This run uses the IHP SG13G2 PDK with a modified .lib file. The gates' delay, capacitance and power values were changed, so the results differ from those of the original IHP SG13G2. The other PDK files (.lef, .gds, wire RC) are unchanged.

### src/rtl/avalon_pwm_pkg.sv
// avalon_pwm_pkg: register map, CTRL bit positions and default widths for avalon_pwm_bank
package avalon_pwm_pkg;
  localparam int NUM_CH_DEF = 8;
  localparam int CNT_W_DEF = 16;
  localparam int PRE_W_DEF = 16;
  localparam logic [3:0] ADDR_CTRL = 4'd0;
  localparam logic [3:0] ADDR_PRESCALE = 4'd1;
  localparam logic [3:0] ADDR_PERIOD = 4'd2;
  localparam logic [3:0] ADDR_STATUS = 4'd3;
  localparam logic [3:0] ADDR_COUNT = 4'd4;
  localparam logic [3:0] ADDR_DUTY_BASE = 4'd8;
  localparam int RUN_BIT = 31;
  localparam int IRQ_EN_BIT = 30;
endpackage

### src/rtl/avalon_pwm_bank_if.sv
// avalon_pwm_bank_if: Avalon-MM slave bus (no waitrequest, read latency 1)
interface avalon_pwm_bank_if;
  logic [3:0] avs_address;
  logic avs_read;
  logic avs_write;
  logic [31:0] avs_writedata;
  logic [31:0] avs_readdata;
  modport master (output avs_address, avs_read, avs_write, avs_writedata, input avs_readdata);
  modport slave (input avs_address, avs_read, avs_write, avs_writedata, output avs_readdata);
endinterface

### src/rtl/avalon_pwm_bank_pwm_timebase.sv
// pwm_timebase: shared prescaler and period counter; wrap_o is high on the tick that returns cnt to 0
module pwm_timebase #(
  parameter int CNT_W = 16,
  parameter int PRE_W = 16
) (
  input  logic clk,
  input  logic reset,
  input  logic run_i,
  input  logic [PRE_W-1:0] prescale_i,
  input  logic [CNT_W-1:0] period_i,
  output logic [CNT_W-1:0] cnt_o,
  output logic wrap_o
);
  logic [PRE_W-1:0] pre_cnt_q;
  logic [CNT_W-1:0] cnt_q;
  logic tick;
  // >= rather than == so a lowered limit wraps on the next tick instead of running away
  assign tick = pre_cnt_q >= prescale_i;
  assign wrap_o = run_i & tick & (cnt_q >= period_i);
  assign cnt_o = cnt_q;
  always_ff @(posedge clk) begin
    if (reset || !run_i) begin
      pre_cnt_q <= '0;
      cnt_q <= '0;
    end else if (tick) begin
      pre_cnt_q <= '0;
      cnt_q <= cnt_q >= period_i ? '0 : cnt_q + CNT_W'(1);
    end else begin
      pre_cnt_q <= pre_cnt_q + PRE_W'(1);
    end
  end
endmodule

### src/rtl/avalon_pwm_bank.sv
// avalon_pwm_bank: Avalon-MM PWM bank with double-buffered duty; optional irq via AVALON_PWM_IRQ_EN
module avalon_pwm_bank import avalon_pwm_pkg::*; #(
  parameter int NUM_CH = NUM_CH_DEF,
  parameter int CNT_W = CNT_W_DEF,
  parameter int PRE_W = PRE_W_DEF
) (
  input  logic clk,
  input  logic reset,
  avalon_pwm_bank_if.slave bus,
  output logic [NUM_CH-1:0] pwm_out
`ifdef AVALON_PWM_IRQ_EN
  ,
  output logic irq
`endif
);
  logic [7:0] ch_en_q;
  logic run_q;
  logic [PRE_W-1:0] pre_q;
  logic [CNT_W-1:0] per_q;
  logic [CNT_W-1:0] pend_q [NUM_CH];
  logic [CNT_W-1:0] act_q [NUM_CH];
  logic [31:0] rdata_q, rdata_d, ctrl_rd, duty_rd, status_rd;
  logic [NUM_CH-1:0] pwm_d;
  logic [CNT_W-1:0] cnt;
  logic wrap;
  logic [3:0] addr;
  logic [31:0] wd;
  logic wr;
  logic unused_wd;
  assign addr = bus.avs_address;
  assign wd = bus.avs_writedata;
  assign wr = bus.avs_write;
  assign unused_wd = ^wd;
  assign bus.avs_readdata = rdata_q;
`ifdef AVALON_PWM_IRQ_EN
  logic irq_en_q, flag_q;
  assign status_rd = 32'(flag_q);
`else
  assign status_rd = '0;
`endif
  pwm_timebase #(.CNT_W(CNT_W), .PRE_W(PRE_W)) u_timebase (
    .clk(clk), .reset(reset), .run_i(run_q), .prescale_i(pre_q), .period_i(per_q),
    .cnt_o(cnt), .wrap_o(wrap)
  );
  always_comb begin
    ctrl_rd = 32'(ch_en_q);
    ctrl_rd[RUN_BIT] = run_q;
`ifdef AVALON_PWM_IRQ_EN
    ctrl_rd[IRQ_EN_BIT] = irq_en_q;
`endif
    duty_rd = '0;
    pwm_d = '0;
    for (int i = 0; i < NUM_CH; i++) begin
      pwm_d[i] = run_q & ch_en_q[i] & (cnt < act_q[i]);
      if (addr == ADDR_DUTY_BASE + 4'(i)) duty_rd = 32'(pend_q[i]);
    end
    rdata_d = addr == ADDR_CTRL     ? ctrl_rd :
              addr == ADDR_PRESCALE ? 32'(pre_q) :
              addr == ADDR_PERIOD   ? 32'(per_q) :
              addr == ADDR_STATUS   ? status_rd :
              addr == ADDR_COUNT    ? 32'(cnt) : duty_rd;
  end
  always_ff @(posedge clk) begin
    if (reset) begin
      ch_en_q <= '0;
      run_q <= 1'b0;
      pre_q <= '0;
      per_q <= '0;
      rdata_q <= '0;
      pwm_out <= '0;
      for (int i = 0; i < NUM_CH; i++) begin
        pend_q[i] <= '0;
        act_q[i] <= '0;
      end
`ifdef AVALON_PWM_IRQ_EN
      irq_en_q <= 1'b0;
      flag_q <= 1'b0;
      irq <= 1'b0;
`endif
    end else begin
      if (wr && addr == ADDR_CTRL) begin
        ch_en_q <= wd[7:0];
        run_q <= wd[RUN_BIT];
`ifdef AVALON_PWM_IRQ_EN
        irq_en_q <= wd[IRQ_EN_BIT];
`endif
      end
      if (wr && addr == ADDR_PRESCALE) pre_q <= wd[PRE_W-1:0];
      if (wr && addr == ADDR_PERIOD) per_q <= wd[CNT_W-1:0];
      // active duty only moves at a wrap (or freely while stopped), so a wrap sees the old pending value
      for (int i = 0; i < NUM_CH; i++) begin
        if (wr && addr == ADDR_DUTY_BASE + 4'(i)) pend_q[i] <= wd[CNT_W-1:0];
        if (!run_q || wrap) act_q[i] <= pend_q[i];
      end
      pwm_out <= pwm_d;
      if (bus.avs_read) rdata_q <= rdata_d;
`ifdef AVALON_PWM_IRQ_EN
      flag_q <= wrap | (flag_q & ~(wr && addr == ADDR_STATUS && wd[0]));
      irq <= flag_q & irq_en_q;
`endif
    end
  end
endmodule
### src/flat_wrapper.sv
// flat-port wrapper written by rule: the top's interface ports become plain ports
module avalon_pwm_bank_flat import avalon_pwm_pkg::*;
#(
  parameter int NUM_CH = NUM_CH_DEF,
  parameter int CNT_W = CNT_W_DEF,
  parameter int PRE_W = PRE_W_DEF
)
  (clk, reset, pwm_out, bus_avs_address, bus_avs_read, bus_avs_write, bus_avs_writedata, bus_avs_readdata);
  avalon_pwm_bank_if bus_i ();
  input  logic clk;
  input  logic reset;
  output logic [NUM_CH-1:0] pwm_out;
  input wire logic [$bits(bus_i.avs_address)-1:0] bus_avs_address;
  input wire logic [$bits(bus_i.avs_read)-1:0] bus_avs_read;
  input wire logic [$bits(bus_i.avs_write)-1:0] bus_avs_write;
  input wire logic [$bits(bus_i.avs_writedata)-1:0] bus_avs_writedata;
  output wire logic [$bits(bus_i.avs_readdata)-1:0] bus_avs_readdata;
  assign bus_i.avs_address = bus_avs_address;
  assign bus_i.avs_read = bus_avs_read;
  assign bus_i.avs_write = bus_avs_write;
  assign bus_i.avs_writedata = bus_avs_writedata;
  assign bus_avs_readdata = bus_i.avs_readdata;
  avalon_pwm_bank #(.NUM_CH(NUM_CH), .CNT_W(CNT_W), .PRE_W(PRE_W)) u_core (.clk(clk), .reset(reset), .bus(bus_i), .pwm_out(pwm_out));
endmodule
### config.mk
export PLATFORM = ihp-sg13g2
export DESIGN_NAME = avalon_pwm_bank_flat
export DESIGN_NICKNAME = d
export VERILOG_FILES = /design/src/rtl/avalon_pwm_pkg.sv /design/src/rtl/avalon_pwm_bank_if.sv /design/src/rtl/avalon_pwm_bank_pwm_timebase.sv /design/src/rtl/avalon_pwm_bank.sv /design/src/flat_wrapper.sv
export SDC_FILE = /design/constraint.sdc
export NUM_CORES = 1
export LEC_CHECK = 0
export ABC_AREA = 1
export BUFFER_PORTS_ARGS = -buffer_cell sg13g2_buf_2
export CORE_MARGIN = 22
export CORE_UTILIZATION = 55
export CTS_BUF_LIST = sg13g2_buf_8
export DETAILED_ROUTE_END_ITERATION = 10
export HOLD_SLACK_MARGIN = 0.12
export LIB_FILES = /design/modified/sg13g2_stdcell_typ_1p20V_25C.lib
export PLACE_DENSITY = 0.77
export SLEW_MARGIN = 20
export SYNTH_ARGS = -nofsm -noshare
export SYNTH_HDL_FRONTEND = slang
export SYNTH_HIERARCHICAL = 1
export SYNTH_SLANG_ARGS = --single-unit
### constraint.sdc
create_clock -name clk -period 2.3 [get_ports clk]
set_input_delay 0 -clock clk [delete_from_list [all_inputs] [get_ports clk]]
set_output_delay 0 -clock clk [all_outputs]
set_load 0.01 [all_outputs]
### ihp-sg13g2_excerpts/config.mk
# Some lines of ihp-sg13g2/config.mk
# The design's config.mk overrides what is set with ?=.
export DONT_USE_CELLS += \
sg13g2_lgcp_1 \
sg13g2_sighold \
sg13g2_slgcp_1 \
sg13g2_dfrbp_2
export MIN_ROUTING_LAYER    ?= Metal2
export MAX_ROUTING_LAYER    ?= Metal5
### ihp-sg13g2_excerpts/tech.lef
# Some lines of ihp-sg13g2/lef/sg13g2_tech.lef
LAYER Metal1
  TYPE ROUTING ;
  DIRECTION HORIZONTAL ;
  PITCH 0.42 ;
  WIDTH 0.16 ;
END Metal1
LAYER Metal2
  TYPE ROUTING ;
  DIRECTION VERTICAL ;
  PITCH 0.48 ;
  WIDTH 0.20 ;
END Metal2
LAYER Metal3
  TYPE ROUTING ;
  DIRECTION HORIZONTAL ;
  PITCH 0.42 ;
  WIDTH 0.20 ;
END Metal3
LAYER Metal4
  TYPE ROUTING ;
  DIRECTION VERTICAL ;
  PITCH 0.48 ;
  WIDTH 0.20 ;
END Metal4
LAYER Metal5
  TYPE ROUTING ;
  DIRECTION HORIZONTAL ;
  PITCH 0.42 ;
  WIDTH 0.20 ;
END Metal5
# Some lines of ihp-sg13g2/lef/sg13g2_stdcell.lef
SITE CoreSite
  CLASS CORE ;
  SIZE 0.48 BY 3.78 ;
END CoreSite
### ihp-sg13g2_excerpts/setRC.tcl
# Some lines of ihp-sg13g2/setRC.tcl
# Resistance in kohm and capacitance in pF, per um of wire. Final timing uses extracted values instead.
set_layer_rc -layer Metal2 -resistance 2.53519E-03 -capacitance 1.69121E-04
set_layer_rc -layer Metal3 -resistance 1.54329E-03 -capacitance 1.82832E-04
set_layer_rc -layer Metal4 -resistance 6.31424E-04 -capacitance 1.66454E-04
set_layer_rc -layer Metal5 -resistance 6.84051E-04 -capacitance 8.57431E-05
set_wire_rc -signal -resistance 2.07259E-03 -capacitance 1.73072E-04
set_wire_rc -clock -resistance 2.48603E-03 -capacitance 1.44812E-04
### ihp-sg13g2_excerpts/modified/cells.lib
/* modified .lib: these are not the original PDK's values */
/* Excerpt of the modified library that the flow read. It holds, for a selection of cell families,
   the type with the most instances after synthesis of the first run. It also covers part of the
   worst setup path after synthesis of the first run. Delay tables are given for some arcs of that
   path, cut to the rows and columns near its slews and loads. Further tables are examples, with
   their first few index points only. Other cells, attributes and tables are omitted. */
/* /design/modified/sg13g2_stdcell_typ_1p20V_25C.lib (modified) */
library (sg13g2_stdcell_typ_1p20V_25C) {
  delay_model : table_lookup;
  capacitive_load_unit (1,pf);
  leakage_power_unit : "1pW";
  time_unit : "1ns";
  voltage_unit : "1V";
  nom_voltage : 1.2;
  power_lut_template (POWER_7x7ds1) {
    variable_1 : input_transition_time;
    variable_2 : total_output_net_capacitance;
  }
  lu_table_template (TIMING_DELAY_7x7ds1) {
    variable_1 : input_net_transition;
    variable_2 : total_output_net_capacitance;
  }
  power_lut_template (passive_POWER_7x1ds1) {
    variable_1 : input_transition_time;
  }
  cell (sg13g2_a22oi_1) {
    area : 10.8486;
    cell_leakage_power : 123.59;
    pin (Y) {
      direction : "output";
      function : "!((A1*A2)+(B1*B2))";
      max_capacitance : 0.3;
      timing () {
        related_pin : "A1";
        timing_sense : negative_unate;
        timing_type : combinational;
        cell_rise (TIMING_DELAY_7x7ds1) {
          index_1 ("0.0186, 0.0966");
          index_2 ("0.001, 0.0234");
          values ( \
            "0.089765, 0.308013", \
            "0.136166, 0.363301" \
          );
        }
      }
    }
    pin (A1) {
      direction : "input";
      capacitance : 0.00294843;
      rise_capacitance : 0.00292654;
      fall_capacitance : 0.00297032;
    }
    pin (A2) {
      direction : "input";
      capacitance : 0.00294091;
      rise_capacitance : 0.00298971;
      fall_capacitance : 0.00289211;
    }
    pin (B1) {
      direction : "input";
      capacitance : 0.00288598;
      rise_capacitance : 0.0030163;
      fall_capacitance : 0.00275567;
    }
    pin (B2) {
      direction : "input";
      capacitance : 0.00286462;
      rise_capacitance : 0.00292485;
      fall_capacitance : 0.0028044;
    }
  }
  cell (sg13g2_and2_1) {
    area : 9.072;
    cell_leakage_power : 162.38;
    pin (X) {
      direction : "output";
      function : "(A*B)";
      max_capacitance : 0.3;
      timing () {
        related_pin : "A";
        timing_sense : positive_unate;
        timing_type : combinational;
        cell_rise (TIMING_DELAY_7x7ds1) {
          index_1 ("0.0186, 0.0966, 0.174");
          index_2 ("0.001, 0.0234, 0.039");
          values ( \
            "0.0689494, 0.140485, 0.185936", \
            "0.102427, 0.174975, 0.220347", \
            "0.124395, 0.197803, 0.24341" \
          );
        }
      }
    }
    pin (A) {
      direction : "input";
      capacitance : 0.00287309;
      rise_capacitance : 0.00287514;
      fall_capacitance : 0.00287104;
    }
    pin (B) {
      direction : "input";
      capacitance : 0.00286582;
      rise_capacitance : 0.00292613;
      fall_capacitance : 0.0028055;
    }
  }
  cell (sg13g2_buf_1) {
    area : 7.2576;
    cell_leakage_power : 121.349;
    pin (X) {
      direction : "output";
      function : "A";
      max_capacitance : 0.3;
    }
    pin (A) {
      direction : "input";
      capacitance : 0.00199178;
      rise_capacitance : 0.0020176;
      fall_capacitance : 0.00196596;
    }
  }
  cell (sg13g2_buf_2) {
    area : 9.072;
    pin (X) {
      direction : "output";
      function : "A";
      max_capacitance : 0.6;
      timing () {
        related_pin : "A";
        timing_sense : positive_unate;
        timing_type : combinational;
        cell_fall (TIMING_DELAY_7x7ds1) {
          index_1 ("0.0186, 0.0966");
          index_2 ("0.001, 0.0468");
          values ( \
            "0.0647106, 0.129922", \
            "0.103168, 0.169758" \
          );
        }
      }
    }
    pin (A) {
      direction : "input";
      capacitance : 0.00230495;
      rise_capacitance : 0.00234344;
      fall_capacitance : 0.00226646;
    }
  }
  cell (sg13g2_dfrbpq_1) {
    area : 48.9888;
    cell_leakage_power : 408.413;
    pin (Q) {
      direction : "output";
      function : "IQ";
      max_capacitance : 0.3;
      timing () {
        related_pin : "CLK";
        timing_sense : non_unate;
        timing_type : rising_edge;
        cell_fall (TIMING_DELAY_7x7ds1) {
          index_1 ("0.0186, 0.0966");
          index_2 ("0.001, 0.0234");
          values ( \
            "0.195942, 0.26558", \
            "0.243705, 0.313503" \
          );
        }
      }
    }
    pin (CLK) {
      direction : "input";
      capacitance : 0.00271429;
      rise_capacitance : 0.00290996;
      fall_capacitance : 0.002486;
      internal_power () {
        rise_power (passive_POWER_7x1ds1) {
          index_1 ("0.0186, 0.0966, 0.174");
          values ( \
            "0.0113782, 0.0109803, 0.0110075" \
          );
        }
      }
    }
    pin (D) {
      direction : "input";
      capacitance : 0.00139123;
      rise_capacitance : 0.00138134;
      fall_capacitance : 0.00140113;
    }
    pin (RESET_B) {
      direction : "input";
      capacitance : 0.00498493;
      rise_capacitance : 0.00499466;
      fall_capacitance : 0.00497681;
    }
    ff (IQ,IQN) {
      clear : "RESET_B'";
      clocked_on : "CLK";
      next_state : "D";
    }
  }
  cell (sg13g2_inv_1) {
    area : 5.4432;
    cell_leakage_power : 64.8933;
    pin (Y) {
      direction : "output";
      function : "!(A)";
      max_capacitance : 0.3;
      timing () {
        related_pin : "A";
        timing_sense : negative_unate;
        timing_type : combinational;
        cell_rise (TIMING_DELAY_7x7ds1) {
          index_1 ("0.0186, 0.0966");
          index_2 ("0.001, 0.0234");
          values ( \
            "0.0322866, 0.133288", \
            "0.0625384, 0.199985" \
          );
        }
      }
    }
    pin (A) {
      direction : "input";
      capacitance : 0.0031542;
      rise_capacitance : 0.00321112;
      fall_capacitance : 0.00309728;
    }
  }
  cell (sg13g2_nand2_1) {
    area : 7.2576;
    cell_leakage_power : 85.3079;
    pin (Y) {
      direction : "output";
      function : "!(A*B)";
      max_capacitance : 0.3;
      timing () {
        related_pin : "B";
        timing_sense : negative_unate;
        timing_type : combinational;
        cell_rise (TIMING_DELAY_7x7ds1) {
          index_1 ("0.0186, 0.0966");
          index_2 ("0.001, 0.0234, 0.039");
          values ( \
            "0.0360116, 0.122722, 0.181609", \
            "0.0710418, 0.181523, 0.242098" \
          );
        }
      }
      internal_power () {
        related_pin : "B";
        rise_power (POWER_7x7ds1) {
          index_1 ("0.0186, 0.0966");
          index_2 ("0.001, 0.0234, 0.039");
          values ( \
            "0.00138107, 0.00148553, 0.00146805", \
            "0.00127306, 0.00138915, 0.00139283" \
          );
        }
      }
    }
    pin (A) {
      direction : "input";
      capacitance : 0.00279935;
      rise_capacitance : 0.00283981;
      fall_capacitance : 0.00275889;
    }
    pin (B) {
      direction : "input";
      capacitance : 0.00288878;
      rise_capacitance : 0.00300315;
      fall_capacitance : 0.00277439;
    }
  }
  cell (sg13g2_nor2_1) {
    area : 7.2576;
    cell_leakage_power : 48.0956;
    pin (Y) {
      direction : "output";
      function : "!(A+B)";
      max_capacitance : 0.3;
    }
    pin (A) {
      direction : "input";
      capacitance : 0.00322312;
      rise_capacitance : 0.00319291;
      fall_capacitance : 0.00325333;
    }
    pin (B) {
      direction : "input";
      capacitance : 0.0030942;
      rise_capacitance : 0.00317234;
      fall_capacitance : 0.00301606;
    }
  }
  cell (sg13g2_nor2b_1) {
    area : 9.072;
    pin (Y) {
      direction : "output";
      function : "!(A+!B_N)";
      max_capacitance : 0.3;
      timing () {
        related_pin : "A";
        timing_sense : negative_unate;
        timing_type : combinational;
        cell_fall (TIMING_DELAY_7x7ds1) {
          index_1 ("0.0186, 0.0966, 0.174, 0.3294, 0.6408");
          index_2 ("0.001, 0.0234");
          values ( \
            "0.024926, 0.0840322", \
            "0.0491103, 0.136558", \
            "0.0621087, 0.175731", \
            "0.0783856, 0.234326", \
            "0.0994298, 0.320069" \
          );
        }
      }
    }
    pin (A) {
      direction : "input";
      capacitance : 0.00309889;
      rise_capacitance : 0.00317722;
      fall_capacitance : 0.00302055;
    }
    pin (B_N) {
      direction : "input";
      capacitance : 0.00240189;
      rise_capacitance : 0.0024339;
      fall_capacitance : 0.00236988;
    }
  }
  cell (sg13g2_o21ai_1) {
    area : 9.072;
    cell_leakage_power : 101.312;
    pin (Y) {
      direction : "output";
      function : "!((A1+A2)*B1)";
      max_capacitance : 0.3;
      timing () {
        related_pin : "A2";
        timing_sense : negative_unate;
        timing_type : combinational;
        cell_rise (TIMING_DELAY_7x7ds1) {
          index_1 ("0.0186, 0.0966, 0.174");
          index_2 ("0.001, 0.0234");
          values ( \
            "0.0941589, 0.348346", \
            "0.141515, 0.405707", \
            "0.174753, 0.46174" \
          );
        }
      }
      internal_power () {
        related_pin : "B1";
        rise_power (POWER_7x7ds1) {
          index_1 ("0.0186, 0.0966");
          index_2 ("0.001, 0.0234");
          values ( \
            "0.00131187, 0.00170969", \
            "0.00119306, 0.00152686" \
          );
        }
      }
    }
    pin (A1) {
      direction : "input";
      capacitance : 0.0032704;
      rise_capacitance : 0.00336025;
      fall_capacitance : 0.00318055;
    }
    pin (A2) {
      direction : "input";
      capacitance : 0.00324038;
      rise_capacitance : 0.00342171;
      fall_capacitance : 0.00305905;
    }
    pin (B1) {
      direction : "input";
      capacitance : 0.00311334;
      rise_capacitance : 0.00320063;
      fall_capacitance : 0.00302605;
    }
  }
  cell (sg13g2_tiehi) {
    area : 7.2576;
    cell_leakage_power : 58.6468;
    pin (L_HI) {
      direction : "output";
      function : "1";
    }
  }
  cell (sg13g2_xnor2_1) {
    area : 14.5152;
    cell_leakage_power : 204.505;
    pin (Y) {
      direction : "output";
      function : "!(A^B)";
      max_capacitance : 0.3;
      timing () {
        related_pin : "A";
        timing_sense : non_unate;
        timing_type : combinational;
        cell_rise (TIMING_DELAY_7x7ds1) {
          index_1 ("0.0186, 0.0966, 0.174");
          index_2 ("0.001, 0.0234, 0.039");
          values ( \
            "0.0685391, 0.234883, 0.348197", \
            "0.103242, 0.275415, 0.389188", \
            "0.124799, 0.310422, 0.425178" \
          );
        }
      }
    }
    pin (A) {
      direction : "input";
      capacitance : 0.0062964;
      rise_capacitance : 0.00633358;
      fall_capacitance : 0.00625923;
    }
    pin (B) {
      direction : "input";
      capacitance : 0.00569891;
      rise_capacitance : 0.00572276;
      fall_capacitance : 0.00567505;
    }
  }
}
(results with the modified .lib)
* Word-level counts from Yosys, hierarchy flattened
Memories as Yosys holds them, arrays and structs flattened.
Index checks and enable logic that the tools add are counted.
** Word-level totals
- Bits in registers :: 113
- Latch bits :: 0
- Memory bits (writable) :: 256
- Bits in read-only memories :: 0
- Word-level logic and storage cells :: 143
- Memories kept :: 2
** Cells by class
- $add $sub $neg :: 2
- Multiply operators :: 0
- Div/mod/pow operators :: 0
- $lt $le $gt $ge :: 10
- Eq/ne operators :: 12
- Shift operators :: 0
- Multiplexer cells :: 59
- Bitwise operators :: 34
- Reductions and logical operators :: 16
** Memories
- u_core.act_q :: depth 8, bits a word 16, rd ports 8, clocked after memory_dff 0, wr ports 8, line avalon_pwm_bank.sv:21 : logic [CNT_W-1:0] act_q [NUM_CH];
- u_core.pend_q :: depth 8, bits a word 16, rd ports 8, clocked after memory_dff 0, wr ports 8, line avalon_pwm_bank.sv:20 : logic [CNT_W-1:0] pend_q [NUM_CH];
** Operators by type and width (number)
- 16-bit two-way mux :: 26
- 16-bit less-than comparator :: 8
- 32-bit two-way mux :: 4
- 16-bit by 1-bit adder with 16-bit output, second input constant :: 2
- 4-bit == test, second input constant :: 8
- 16-bit >= comparator :: 2
- 1-bit two-way mux :: 29
- 1-bit bitwise AND :: 18
- 1-bit bitwise OR :: 16
- 1-bit logical AND :: 11
- 4-bit by 2-bit == test with 1-bit output, second input constant :: 2
- 4-bit by 1-bit == test with 1-bit output, second input constant :: 1
- 4-bit by 3-bit == test with 1-bit output, second input constant :: 1
- 4-bit logical NOT :: 1
- 1-bit logical OR :: 2
- 2-bit OR reduction :: 1
- 1-bit logical NOT :: 1

* Depth between registers and ports, before layout
Gate-level depths: netlist of the first run.
- Depth after elaboration :: 14
- Gate-level depth with buffers :: 26
- Depth with buffers taken out :: 21

* Cells and area by module
The synthesis of the first run kept the hierarchy.
** By module, submodules not included
- avalon_pwm_bank :: times used 1, cells each 2112, area each 30681.2 sq um, seq. area each 15774.4 sq um
- pwm_timebase :: times used 1, cells each 356, area each 4176.3 sq um, seq. area each 1567.6 sq um

* Worst setup path after synthesis of the first run
OpenSTA, ideal clock, no wires.
- Path kind :: register to register
- Start point :: register u_core.pre_q[2]
- End point :: memory u_core.act_q[2][11] (netlist: u_core/act_q[0][43])
- Arrival :: 2.264 ns
- Data required time :: 2.123 ns
- Path slack :: -0.141 ns
- Stages on the path, launching flop included :: 26
- Path through :: dfrbpq_1 > inv_1 > nand2_1 > nand2_1 > nor2_1 > nor2b_1 > nor2b_1 > nor2b_1 > nor2b_1 > nor2b_1 > nor2b_1 > nor2b_1 > nor2b_1 > nor2b_1 > nor2b_1 > nor2b_1 > nor2b_1 > buf_2 > buf_1 > nor3_1 > nand2b_1 > nand2_1 > buf_1 > buf_2 > buf_2 > o21ai_1
** RTL lines
- start: declaration :: line avalon_pwm_bank.sv:18 : logic [PRE_W-1:0] pre_q;
- start signal: assignment :: line avalon_pwm_bank.sv:88 : if (wr && addr == ADDR_PRESCALE) pre_q <= wd[PRE_W-1:0];
- end: declaration :: line avalon_pwm_bank.sv:21

* The excerpt's cells in the synthesized netlist of the first run
** Cells by type
- nand2_1 :: number 410, area of all instances 2975.6 sq um
- dfrbpq_1 :: number 354, area of all instances 17342.0 sq um
- inv_1 :: number 332, area of all instances 1807.1 sq um
- o21ai_1 :: number 308, area of all instances 2794.2 sq um
- nor2_1 :: number 304, area of all instances 2206.3 sq um
- nor2b_1 :: number 128, area of all instances 1161.2 sq um
- buf_1 :: number 74, area of all instances 537.1 sq um
- a22oi_1 :: number 68, area of all instances 737.7 sq um
- buf_2 :: number 32, area of all instances 290.3 sq um
- xnor2_1 :: number 19, area of all instances 275.8 sq um
- and2_1 :: number 4, area of all instances 36.3 sq um
- tiehi :: number 2, area of all instances 14.5 sq um
- types not in the excerpt (19) :: number 433, area of all instances 4679.3 sq um
- all cells :: number 2468, area of all instances 34857.5 sq um

* Slew, load and delay along the worst setup path after synthesis of the first run
OpenSTA, ideal clock, no wires.
** Start of the path
- Path kind :: register to register
- Launch clock arrival :: 0.0000 ns
** Arc by arc
- dfrbpq_1 :: timing arc CLK to Q, edges rise to fall, slew at the input 0.0000 ns, fanout 3, load 0.0090 pF, arc delay 0.2093 ns, arrival at the output 0.2093 ns
- inv_1 :: timing arc A to Y, edges fall to rise, slew at the input 0.0474 ns, fanout 2, load 0.0060 pF, arc delay 0.0691 ns, arrival at the output 0.2784 ns
- nand2_1 :: timing arc A to Y, edges rise to fall, slew at the input 0.0596 ns, fanout 1, load 0.0028 pF, arc delay 0.0685 ns, arrival at the output 0.3469 ns
- nand2_1 :: timing arc B to Y, edges fall to rise, slew at the input 0.0493 ns, fanout 1, load 0.0032 pF, arc delay 0.0591 ns, arrival at the output 0.4060 ns
- nor2_1 :: timing arc B to Y, edges rise to fall, slew at the input 0.0442 ns, fanout 1, load 0.0030 pF, arc delay 0.0391 ns, arrival at the output 0.4451 ns
- nor2b_1 :: timing arc A to Y, edges fall to rise, slew at the input 0.0317 ns, fanout 1, load 0.0032 pF, arc delay 0.0596 ns, arrival at the output 0.5047 ns
- nor2b_1 :: timing arc A to Y, edges rise to fall, slew at the input 0.0544 ns, fanout 1, load 0.0030 pF, arc delay 0.0425 ns, arrival at the output 0.5472 ns
- nor2b_1 :: timing arc A to Y, edges fall to rise, slew at the input 0.0289 ns, fanout 1, load 0.0032 pF, arc delay 0.0586 ns, arrival at the output 0.6058 ns
- nor2b_1 :: timing arc A to Y, edges rise to fall, slew at the input 0.0538 ns, fanout 1, load 0.0030 pF, arc delay 0.0423 ns, arrival at the output 0.6482 ns
- nor2b_1 :: timing arc A to Y, edges fall to rise, slew at the input 0.0281 ns, fanout 1, load 0.0032 pF, arc delay 0.0583 ns, arrival at the output 0.7065 ns
- nor2b_1 :: timing arc A to Y, edges rise to fall, slew at the input 0.0536 ns, fanout 1, load 0.0030 pF, arc delay 0.0423 ns, arrival at the output 0.7487 ns
- nor2b_1 :: timing arc A to Y, edges fall to rise, slew at the input 0.0290 ns, fanout 1, load 0.0032 pF, arc delay 0.0587 ns, arrival at the output 0.8074 ns
- [2 not listed]
- nor2b_1 :: timing arc A to Y, edges rise to fall, slew at the input 0.0538 ns, fanout 1, load 0.0030 pF, arc delay 0.0423 ns, arrival at the output 0.9507 ns
- nor2b_1 :: timing arc A to Y, edges fall to rise, slew at the input 0.0285 ns, fanout 8, load 0.0241 pF, arc delay 0.2015 ns, arrival at the output 1.1522 ns
- nor2b_1 :: timing arc A to Y, edges rise to fall, slew at the input 0.2437 ns, fanout 1, load 0.0023 pF, arc delay 0.0769 ns, arrival at the output 1.2291 ns
- buf_2 :: timing arc A to X, edges fall to fall, slew at the input 0.0582 ns, fanout 9, load 0.0261 pF, arc delay 0.1203 ns, arrival at the output 1.3494 ns
- buf_1 :: timing arc A to X, edges fall to fall, slew at the input 0.0560 ns, fanout 10, load 0.0301 pF, arc delay 0.1478 ns, arrival at the output 1.4972 ns
- nor3_1 :: timing arc C to Y, edges fall to rise, slew at the input 0.1061 ns, fanout 1, load 0.0022 pF, arc delay 0.1061 ns, arrival at the output 1.6033 ns
- nand2b_1 :: timing arc A_N to Y, edges rise to rise, slew at the input 0.0928 ns, fanout 2, load 0.0060 pF, arc delay 0.1341 ns, arrival at the output 1.7373 ns
- nand2_1 :: timing arc A to Y, edges rise to fall, slew at the input 0.0621 ns, fanout 1, load 0.0020 pF, arc delay 0.0644 ns, arrival at the output 1.8017 ns
- buf_1 :: timing arc A to X, edges fall to fall, slew at the input 0.0443 ns, fanout 5, load 0.0101 pF, arc delay 0.0914 ns, arrival at the output 1.8931 ns
- buf_2 :: timing arc A to X, edges fall to fall, slew at the input 0.0441 ns, fanout 10, load 0.0290 pF, arc delay 0.1174 ns, arrival at the output 2.0105 ns
- buf_2 :: timing arc A to X, edges fall to fall, slew at the input 0.0601 ns, fanout 10, load 0.0306 pF, arc delay 0.1278 ns, arrival at the output 2.1383 ns
- o21ai_1 :: timing arc A2 to Y, edges fall to rise, slew at the input 0.0628 ns, fanout 1, load 0.0014 pF, arc delay 0.1254 ns, arrival at the output 2.2638 ns
** At the end point
- Arrival :: 2.2638 ns
- Data required time :: 2.1230 ns
- Path slack :: -0.1408 ns

(results with the modified .lib)
==> metrics.md, run 1 <==
| Metric | Value |
|---|---|
| Status | finished, violations left |
| Failing checks | negative setup slack |
| Clock Tree Buf Depth | 3 |
| Wire length on Metal4 | 6.61 mm |
| Max Cap Viol | 0 |
| Die area | 0.0875 mm^2 |
| Hold violation count in the final report | 0 |
| Share of post-route cells with drive strength above 1 | 0.118 |
| Synth Cell Area | 0.0349 mm^2 |
| Initial Util | 0.556 |
| Clock slew at reported path FFs | 0.04 ns |
| Final core occ | 0.655 |
| Minimum clock period | 2.39 ns |
| Logic gate share of total power | 0.052 |
| Gr usage total | 0.121 |
| Die W | 296 um |
| Die height | 296 um |
| Post-route antenna net violation count | 0 |
| Remaining DRCs | 0 |
| IO buf count | 49 |
| Flop pwr share | 0.697 |
| Slowest-stage cell, CP | dfrbpq_2 |
| Well Taps | 0 |
| Drt wl/cell | 27.5 um |
| Worst-Margin Slew | 0.652 ns |
| CTS tree | done |
| Internal | 10,500 uW |
| Slew margin rel. | 0.740 |
| R2r setup slk | -0.09 ns |
| Max Used Layer | Metal5 |
| Number of rows in the core area | 66 |
| Static Leak | 1.52 uW |
| Setup Viol. Count Final | 93 |
| Global-route wire length before repair | 124 mm |
| WL Metal3 | 37.2 mm |
| Mapped Cells | 2,468 |
| Final slew viol count | 0 |
| Pwr Density | 306 mW/mm^2 |
| Sw frac | 0.165 |
| Critical Path RT | 2.41 ns |
| Most frequent cells in the layout | tiehi (354), dfrbpq_1 (348), inv_1 (326) |
| Clk_skew | 0.0216 ns |
| H-Tree Depth | 3 |
| Final WS setup | -0.0863 ns |
| Family with the most delay on the worst path | simple AND/OR/NAND/NOR gates |
| CP Max Fanout | 8 |
| VDD IR max | 13,600 uV |
| Sw power | 2070 uW |
| WP data arrival | 2.49 ns |
| Core Area | 0.0627 mm^2 |
| Synth warn | 5 |
| 1st-pass router iterations | 5 |
| Vias in the first global route | 17,277 |
| Clk root buf | buf_8 |
| Layout area overhead | 18.0% |
| Max-fanout violation count | 0 |
| Vias per inst | 5.87 |
| Syn avg cell area | 14.1 um^2 |
| Worst setup EP type | flop |
| Worst skew pair latency | 0.33 ns |
| Number of CTS-inserted buffers | 54 |
| Crit path cell chain | inv_2, nand2_1, o21ai_1, nor2_1, nor2b_2, nor2b_1, nor2_1, nor2b_1, nor2_2, nor2b_2, nor2_2, nor2_2, nor2_2, nor3_2, nand2b_2, nor2_2, buf_8, buf_16, buf_8, nand2_2, o21ai_1 |
| N_diodes | 0 |
| Commonest non-fill, non-tap cell in the layout | tiehi |
| Largest net degree at the start of global routing | 9 |
| Clock share of power | 0.251 |
| Worst Hold Class | in -> reg |
| Crit path largest cell delay | 0.24 ns |
| Detailed placer's ending HPWL | 66.3 mm |
| Final wirelength | 83.8 mm |
| CTS Sinks | 354 |
| Final Cycle Share | 1.04 |
| Fmax | 0.419 GHz |
| RSZ-0062 raised after global routing | yes |
| Worst Path Buf+Inv | 4 |
| Final Net Count | 3,088 |
| Top FF cell, synth | dfrbpq_1 |
| Final GP Congestion | 0.541 |
| Post-synthesis sequential area ratio | 0.498 |
| DR vias | 17,904 |
| GRT overflow | 0 |
| Most used cell along the critical path | nor2_2 |
| Yosys cell types | 31 |
| Ports | 80 |
| Post-synthesis register bit count | 354 |
| Setup CP Type | reg -> reg |
| Initial DRC count | 1,346 |
| CP startpoint kind | flop |
| Initial antenna violation count | 0 |
| Metal2 Wirelength | 39.8 mm |
| Setup TNS Final | -2.76 ns |
==> registers in the layout, indices dropped and copies added, names as in the netlist <==
| signal | count |
|---|---|
| u_core/pre_q | 16 |
| u_core/bus.avs_readdata | 17 |
| u_core/u_timebase/cnt_o | 16 |
| u_core/per_q | 16 |
| u_core/pend_q | 128 |
| u_core/run_q | 1 |
| u_core/ch_en_q | 8 |
| u_core/act_q | 128 |
| u_core/u_timebase/pre_cnt_q | 16 |
| u_core/pwm_out | 8 |
==> synth_stat cells (all sizes together), types with 19 or more instances <==
cell type	count	area, um^2
a21oi	62	562
a22oi	68	738
nand4	25	272
nor3	95	891
dfrbpq	354	17300
nor2b	130	1190
nand3	57	517
nand2	418	3060
inv	363	2130
nor4	27	294
xnor2	19	276
nor2	322	2400
o21ai	308	2790
buf	163	1820
nand2b	39	354
==> routing by layer <==
layer,up-vias,global-route usage
Metal2,8110,0.290
Metal1,8897,-
Metal3,868,0.197
Metal4,29,0.00816
Metal5,-,0
==> cell type report <==
| cell class | instances | area [um^2] |
|---|---|---|
| multi-input combinational | 1585 | 13900 |
| clock buffer | 57 | 1340 |
| sequential | 354 | 17400 |
| tie | 369 | 2680 |
| timing repair buffer | 321 | 3670 |
| inverter | 363 | 2140 |
| clock inverter | 1 | 10.9 |
| fill | 3181 | 21600 |
==> power groups by stage <==
stage,logic [uW],registers [uW],clock network [uW]
6_report,659,8770,3160
5_1_grt,724,8770,3360
4_1_cts,615,8760,3140
3_5_place_dp,582,8860,0
3_3_place_gp,569,8860,0
2_1_floorplan,391,8840,0
==> kinds of logic after synthesis <==
logic type      share of synthesized area
compound gates                      0.119
flops                               0.498
simple gates                        0.259
other cells                      0.000625
xor+xnor                           0.0104
buf+inv                             0.113
==> worst reg2reg max path, stage by stage (launching register included) <==
cell	delay, ns
dfrbpq_2	0.24
inv_2	0.06
nand2_1	0.05
o21ai_1	0.09
nor2_1	0.08
nor2b_2	0.15
nor2b_1	0.06
nor2_1	0.09
nor2b_1	0.08
nor2_2	0.10
nor2b_2	0.06
nor2_2	0.06
nor2_2	0.05
nor2_2	0.08
nor3_2	0.05
nand2b_2	0.18
nor2_2	0.14
buf_8	0.17
buf_16	0.12
buf_8	0.07
nand2_2	0.06
o21ai_1	0.10
==> metrics by stage <==
step | area (um^2) | total power, uW | setup slack [ns] | hold WS, ns | std cells
global placement | 38400 | 9420 | -0.0605 | 0.247 | 2959
detailed placement | 38400 | 9440 | -0.158 | 0.249 | 2959
finish | 41100 | 12600 | -0.0863 | 0.167 | 3050
CTS | 40200 | 12500 | -0.0487 | 0.133 | 3039
global route | 41100 | 12800 | -0.266 | 0.147 | 3050
floorplan | 37500 | 9230 | 0.000666 | 0.162 | 2834
==> final timing paths <==
path,from,endpoint,depth (start not counted)
worst max-delay path,u_core/per_q[3],u_core/act_q[1][21],21
worst min-delay path,bus_avs_read,u_core/bus.avs_readdata[7],4
worst min register to register,u_core/bus.avs_readdata[14],u_core/bus.avs_readdata[14],2
worst max register to register,u_core/per_q[3],u_core/act_q[1][21],21
==> repair_timing <==
action	CTS	global route
hold buffers	18	0
gates resized for setup	23	151
pin swaps	6	10
endpoints found under the setup margin	137	158
hold endpoints to repair	73	0
setup buffers	4	12
Power figures use the tool's default switching activity.
==> run 2, diff against run 1 <==
- PLACE_DENSITY: 0.77 -> 0.9
(results with the modified .lib)
==> run 2 against run 1 <==
  * The flow still finishes with violations (negative setup slack)
  * First-iteration DRC count is 41% higher
  * Power rose by 0.33%
  * Critical path type unchanged
  * Sequential share of layout area is 0.35 points lower
  * Worst hold slack improved by 0.027 ns
  * Clock power about the same
  * Setup slack worse by 0.16 ns
  * Via count up 5.1%
  * Final area is 0.84% higher
==> metrics.md, run 2 (synthesis gave the netlist of run 1 again) <==
| Metric | Value |
|---|---|
| Most frequent cells in the layout | tiehi (354), dfrbpq_1 (347), inv_1 (328) |
| Crit path cell chain | inv_2, nand2_2, o21ai_1, nor2_1, nor2b_1, nor2b_1, nor2_1, nor2b_1, nor2_2, nor2b_1, nor2_1, nor2_2, nor2_2, nor3_2, nand2b_2, buf_2, nor2_2, buf_8, buf_4, nand2_1, o21ai_1 |
| Minimum clock period | 2.55 ns (+0.159 ns) |
| Ports | 80 (unchanged) |
| Vias per inst | 6.15 (+4.7%) |
| Worst Path Buf+Inv | 4 (unchanged) |
| IO buf count | 49 (unchanged) |
| CP startpoint kind | flop |
| Initial DRC count | 1,893 (+41%) |
| Multi-input gate area | 0.0140 mm^2 (+0.59%) |
| Static Leak | 1.57 uW (+2.9%) |
| Number of CTS-inserted buffers | 54 (unchanged) |
| Slowest-stage cell, CP | dfrbpq_1 |
| CTS tree | done |
| Post-route antenna net violation count | 0 (unchanged) |
| GRT overflow | 0 (unchanged) |
| Setup CP Type | reg -> reg |
| Die area | 0.0875 mm^2 (unchanged) |
| Failing checks | negative setup slack |
| Clk_skew | 0.0158 ns (-0.00581 ns) |
| Share of post-route cells with drive strength above 1 | 0.125 (+0.00648) |
| Clock Tree Buf Depth | 3 (unchanged) |
| Vias in the first global route | 17,355 (+0.45%) |
| H-Tree Depth | 3 (unchanged) |
| Family with the most delay on the worst path | simple AND/OR/NAND/NOR gates |
| 1st-pass router iterations | 5 (unchanged) |
| Global-route wire length before repair | 127 mm (+2.5%) |
| Reg area | 0.0174 mm^2 (about the same) |
| Die W | 296 um (unchanged) |
| Core Area | 0.0627 mm^2 (unchanged) |
| Worst Hold Class | in -> reg |
| Clk root buf | buf_8 |
| Layout area overhead | 19.0% |
| Layout fillers | 2,873 (-9.7%) |
| Final GP Congestion | 0.535 (-1.1%) |
| Worst skew pair latency | 0.32 ns (about the same) |
| Largest net degree at the start of global routing | 9 (unchanged) |
| Initial Util | 0.556 (unchanged) |
| Final core occ | 0.661 (+0.00552) |
| Final wirelength | 87.6 mm (+4.5%) |
| Commonest non-fill, non-tap cell in the layout | tiehi |
| CP Max Fanout | 8 (unchanged) |
| Final Net Count | 3,096 (+0.26%) |
| Slew margin rel. | 0.790 (+0.0501) |
| Gr usage total | 0.124 (+0.00239) |
| Pwr Density | 304 mW/mm^2 (-0.51%) |
| Final Cycle Share | 1.11 (+0.0692) |
| N_diodes | 0 (unchanged) |
| VDD IR max | 9630 uV (-29%) |
| Hold violation count in the final report | 0 (unchanged) |
| Number of rows in the core area | 66 (unchanged) |
| Drt wl/cell | 28.6 um (+4.2%) |
| Final slew viol count | 0 (unchanged) |
| Worst setup EP type | flop |
| Worst-Margin Slew | 0.527 ns (-0.126 ns) |
| Detailed placer's ending HPWL | 67.0 mm (+1.0%) |
| Die height | 296 um (unchanged) |
| Clock slew at reported path FFs | 0.04 ns (about the same) |
| RSZ-0062 raised after global routing | yes |
| Fmax | 0.393 GHz (-6.3%) |
| CTS Sinks | 354 (unchanged) |
| Final WS setup | -0.245 ns (-0.159 ns) |
| Critical Path RT | 2.40 ns (about the same) |
| DR vias | 18,811 (+5.1%) |
| Crit path largest cell delay | 0.24 ns (about the same) |
| Well Taps | 0 (unchanged) |
| Max Cap Viol | 0 (unchanged) |
| WP data arrival | 2.65 ns (+0.16 ns) |
| Setup Viol. Count Final | 128 (+38%) |
| Status | finished, violations left |
| Remaining DRCs | 0 (unchanged) |
| Initial antenna violation count | 0 (unchanged) |
| Max-fanout violation count | 0 (unchanged) |
| Worst hold slack | 0.194 ns (+0.0269 ns) |
run 2: worst register-to-register path, stage delays in order, from the launching register on:
cell and delay [ns]:
dfrbpq_1 0.24, inv_2 0.07, nand2_2 0.05, o21ai_1 0.11, nor2_1 0.08, nor2b_1 0.14, nor2b_1 0.07, nor2_1 0.08
nor2b_1 0.06, nor2_2 0.07, nor2b_1 0.05, nor2_1 0.10, nor2_2 0.06, nor2_2 0.13, nor3_2 0.10, nand2b_2 0.18
buf_2 0.13, nor2_2 0.10, buf_8 0.14, buf_4 0.15, nand2_1 0.09, o21ai_1 0.11
run 2: worst paths after layout:
kind	startpoint	end	slack, ns	depth (start not counted)
worst min-delay path	bus_avs_write	u_core/pre_q[7]	0.19	3
worst max-delay path	u_core/per_q[3]	u_core/act_q[1][51]	-0.25	21
worst max register to register	u_core/per_q[3]	u_core/act_q[1][51]	-0.25	21
worst min register to register	u_core/bus.avs_readdata[0]	u_core/bus.avs_readdata[0]	0.39	2
run 2: metrics by stage:
step	instances	TNS (ns)	worst slack, ns	power (uW)	cell area (um^2)
6_report	3060	-20.75	-0.245	12600	41500
5_1_grt	3060	-41.19	-0.386	12900	41500
3_5_place_dp	2961	-4.34	-0.116	9430	38300
3_3_place_gp	2961	-1.10	-0.0270	9410	38300
2_1_floorplan	2834	0	0.000666	9230	37500
4_1_cts	3052	-1.19	-0.0519	12500	40800
run 2: final cells by class:
type	count	area share
inverters	363	0.0517
clock buffers	57	0.0324
multi-input cells	1585	0.338
clock inverters	3	0.000525
flip-flops and latches	354	0.418
tie cells	369	0.0646
repair buffers	329	0.0945
run 2: layer usage:
metal	vias to the layer above	routed length, um	track usage
Metal5	-	227	0
Metal4	33	9950	0.0125
Metal3	1305	36300	0.186
Metal2	8567	41100	0.311
Metal1	8906	-	-
run 2: timing repair:
item	4_1_cts	5_1_grt
endpoints found under the hold margin	65	0
pin swaps	15	16
setup buffers	14	13
gates resized for setup	106	122
gates cloned	0	0
endpoints found under the setup margin	134	163
hold buffers	18	0
run 2: where the power goes:
part,internal (uW),switching (uW)
clock,1610,1530
sequential,8710,55.7
combinational,219,492
==> run 3, diff against run 2 <==
- ABC_AREA: 1 -> not set
(results with the modified .lib)
==> run 3 against run 2 <==
  * The flow still finishes with violations (negative setup slack)
  * Global-route usage grew 2.3 points
  * Worst hold slack gained 0.0048 ns
  * Setup slack got worse by 0.44 ns
  * Sequential power decreased by 0.8%
==> metrics.md, run 3 <==
| Metric | Value |
|---|---|
| Sw frac | 0.169 (+0.00416) |
| Post-synthesis register bit count | 354 (unchanged) |
| Top-count cell post-synth | dfrbpq_1 |
| VDD IR max | 6090 uV (-37%) |
| GRT overflow | 0 (unchanged) |
| Commonest non-fill, non-tap cell in the layout | tiehi |
| Setup CP Type | reg -> reg |
| Gr usage total | 0.147 (+0.0234) |
| Compound-Gate Fraction of Synth Area | 0.165 (+0.0463) |
| Area fraction in and, or, nand and nor cells after synthesis | 0.169 (-0.0901) |
| Setup slack at placement | -0.496 ns (-0.380 ns) |
| Fmax | 0.335 GHz (-15%) |
| 1st-pass router iterations | 5 (unchanged) |
| Internal | 10,600 uW (+0.32%) |
| Failing checks | negative setup slack |
| H-Tree Depth | 3 (unchanged) |
| Remaining DRCs | 0 (unchanged) |
| Final WS setup | -0.688 ns (-0.442 ns) |
| Final Cycle Share | 1.30 (+0.192) |
| Yosys cell types | 40 (+29%) |
| Reg2Reg Launch Point | u_core/u_timebase/cnt_o[14] |
| Pwr Density | 294 mW/mm^2 (-3.4%) |
| Vias in the first global route | 18,710 (+7.8%) |
| Clock Tree Buf Depth | 3 (unchanged) |
| Post-DP Area | 0.0392 mm^2 (+2.3%) |
| Worst setup EP type | flop |
| Worst-Margin Slew | 0.768 ns (+0.241 ns) |
| Crit path from | u_core/u_timebase/cnt_o[14] |
| Die W | 296 um (+0.15%) |
| Clock slew at reported path FFs | 0.04 ns (about the same) |
| Max Cap Viol | 0 (unchanged) |
| Mux cell area share after synthesis | 0.0412 (+0.0412) |
| Ports | 80 (unchanged) |
| Die height | 296 um (+0.15%) |
| Worst hold slack | 0.199 ns (+0.00479 ns) |
| Initial DRC count | 2,560 (+35%) |
| Clock share of power | 0.255 (+0.006) |
| Final wirelength | 109 mm (+25%) |
| Layout fillers | 2,456 (-15%) |
| RSZ-0062 raised after global routing | yes |
| Top-area cell type share of the netlist area | 0.496 (-0.00167) |
| Largest net degree at the start of global routing | 9 (unchanged) |
| CP Max Fanout | 7 (-1) |
| Setup TNS Final | -69.47 ns (-48.71 ns) |
| CTS Sinks | 354 (unchanged) |
| Well Taps | 0 (unchanged) |
| Hold path start | reset |
| Synth Cell Area | 0.0350 mm^2 (+0.35%) |
| Detailed placer's ending HPWL | 74.4 mm (+11%) |
| Sw power | 2150 uW (+3.4%) |
| CP startpoint kind | flop |
| Status | finished, violations left |
| Top cells by count, synth | dfrbpq_1 (354), nand2_1 (271), a22oi_1 (234), inv_1 (223), o21ai_1 (165) |
| Mapped Cells | 2,206 (-11%) |
| Slew margin rel. | 0.694 (-0.0961) |
| Synth warn | 5 (unchanged) |
| Metal2 Wirelength | 45.0 mm (+9.4%) |
| Final Power | 12,700 uW (+0.82%) |
| Drt wl/cell | 37.4 um (+30%) |
| Xor-xnor portion of the synthesized cell area | 0.0261 (+0.0157) |
| IO buf count | 49 (unchanged) |
| Core Area | 0.0629 mm^2 (+0.19%) |
| Top FF cell, synth | dfrbpq_1 |
| CTS tree | done |
| N_diodes | 0 (unchanged) |
| Logic gate share of total power | 0.061 (+0.005) |
| Clk root buf | buf_8 |
| WP data arrival | 3.09 ns (+0.44 ns) |
| Critical Path RT | 2.41 ns (about the same) |
| Initial Util | 0.556 (+0.000904) |
| Hold violation count in the final report | 0 (unchanged) |
| Setup Viol. Count Final | 148 (+16%) |
| Final Net Count | 2,964 (-4.3%) |
| Synth area leader | dfrbpq_1 |
| Share of post-route cells with drive strength above 1 | 0.117 (-0.00773) |
| Max-fanout violation count | 0 (unchanged) |
| Static Leak | 1.57 uW (+0.49%) |
| Vias per inst | 7.15 (+16%) |
| Die area | 0.0877 mm^2 (+0.30%) |
| Number of rows in the core area | 66 (unchanged) |
| Initial antenna violation count | 0 (unchanged) |
| Minimum clock period | 2.99 ns (+0.442 ns) |
| Wire length on Metal4 | 21.3 mm (+110%) |
| Post-synthesis sequential area ratio | 0.496 (-0.00167) |
| Worst skew pair latency | 0.32 ns (about the same) |
| Global-route wire length before repair | 148 mm (+16%) |
| Area contributors post-synth | dfrbpq_1 (50%), a22oi_1 (7.3%), nand2_1 (5.6%) |
| Number of CTS-inserted buffers | 54 (unchanged) |
| Syn avg cell area | 15.9 um^2 (+12%) |
| Max Used Layer | Metal5 |
| Layout area overhead | 23.7% |
| Post-route antenna net violation count | 0 (unchanged) |
| Final slew viol count | 0 (unchanged) |
| Flop pwr share | 0.683 (-0.012) |
| Final GP Congestion | 0.599 (+12%) |
| DR vias | 20,938 (+11%) |
| Most frequent cells in the layout | tiehi (354), dfrbpq_1 (340), buf_1 (301) |
| WL Metal3 | 40.8 mm (+13%) |
| Fin area | 0.0433 mm^2 (+4.4%) |
| Clk_skew | 0.0256 ns (+0.00987 ns) |
| Worst Hold Class | in -> reg |
| Largest family of logic cells by synthesized area | simple AND/OR/NAND/NOR gates |
run 3: cell types whose count changed in the layout (fill, tap and decap cells not counted), sizes merged, moves of 46 or more:
cell,change
nand2b,+46
nor3,-70
inv,-130
nand2,-147
a22oi,+166
mux2,+71
nor2,-242
o21ai,-143
buf,+187
a21oi,+53
run 3: critical path, cell delays in order (launching register included):
cell and delay, ns:
dfrbpq_2 0.29, nand2b_1 0.14, buf_1 0.10, buf_1 0.08
buf_1 0.08, buf_1 0.09, buf_1 0.08, buf_1 0.07
buf_1 0.08, o21ai_1 0.24, a221oi_1 0.21, buf_2 0.15
nor2_2 0.08, and2_1 0.12, inv_2 0.05, buf_1 0.07
and2_1 0.09, buf_8 0.11, buf_8 0.11, buf_16 0.09
a22oi_1 0.22, inv_1 0.23
run 3: routing by layer:
| metal | vias to the layer above | track usage |
|---|---|---|
| Metal4 | 245 | 0.0437 |
| Metal1 | 8823 | - |
| Metal5 | - | 0.00407 |
| Metal3 | 2492 | 0.205 |
| Metal2 | 9378 | 0.356 |
run 3: layout make-up:
type	instances	area, um^2	share of cell area
clock buffer	58	1370	0.0316
clock inverter	3	16.3	0.000377
inverter	233	1320	0.0305
multi-input combinational	1398	14200	0.329
sequential	354	17400	0.401
tie	369	2680	0.0619
timing repair buffer	514	6290	0.145
run 3: what timing repair did:
action                     4_1_cts  5_1_grt
setup buffers                   33       36
gates resized for setup        139      123
setup endpoints to repair      165      170
hold endpoints to repair        55        0
hold buffers                    17        0
pin swaps                       74       77
run 3: power groups by stage:
stage,Combinational [uW],Clock (uW),Sequential (uW)
3_3_place_gp,530,0,8790
6_report,782,3250,8700
4_1_cts,646,3150,8700
2_1_floorplan,362,0,8770
3_5_place_dp,546,0,8790
5_1_grt,815,3380,8690
run 3: stage by stage:
stage          utilization  std cells
6_report             0.688       2929
5_1_grt              0.688       2929
4_1_cts              0.675       2903
3_5_place_dp         0.623       2794
3_3_place_gp         0.623       2794
2_1_floorplan            -       2572
run 3: logic make-up (layout without fill, tap and decap cells):
family | after synthesis | after routing
flip-flops | 354 | 354
AO/OA/AOI/OAI | 562 | 562
multiplexers | 75 | 75
XOR/XNOR | 63 | 63
AND/OR/NAND/NOR | 698 | 698
other | 3 | 369
buffers and inverters | 451 | 808
run 3: path summary, 6_finish.rpt:
path	cells after the start	slack (ns)	endpoint
setup / recovery	21	-0.69	u_core/act_q[1][43]
hold / removal	3	0.20	u_core/per_q[6]
setup reg to reg	21	-0.69	u_core/act_q[1][43]
hold reg to reg	2	0.43	u_core/bus.avs_readdata[31]
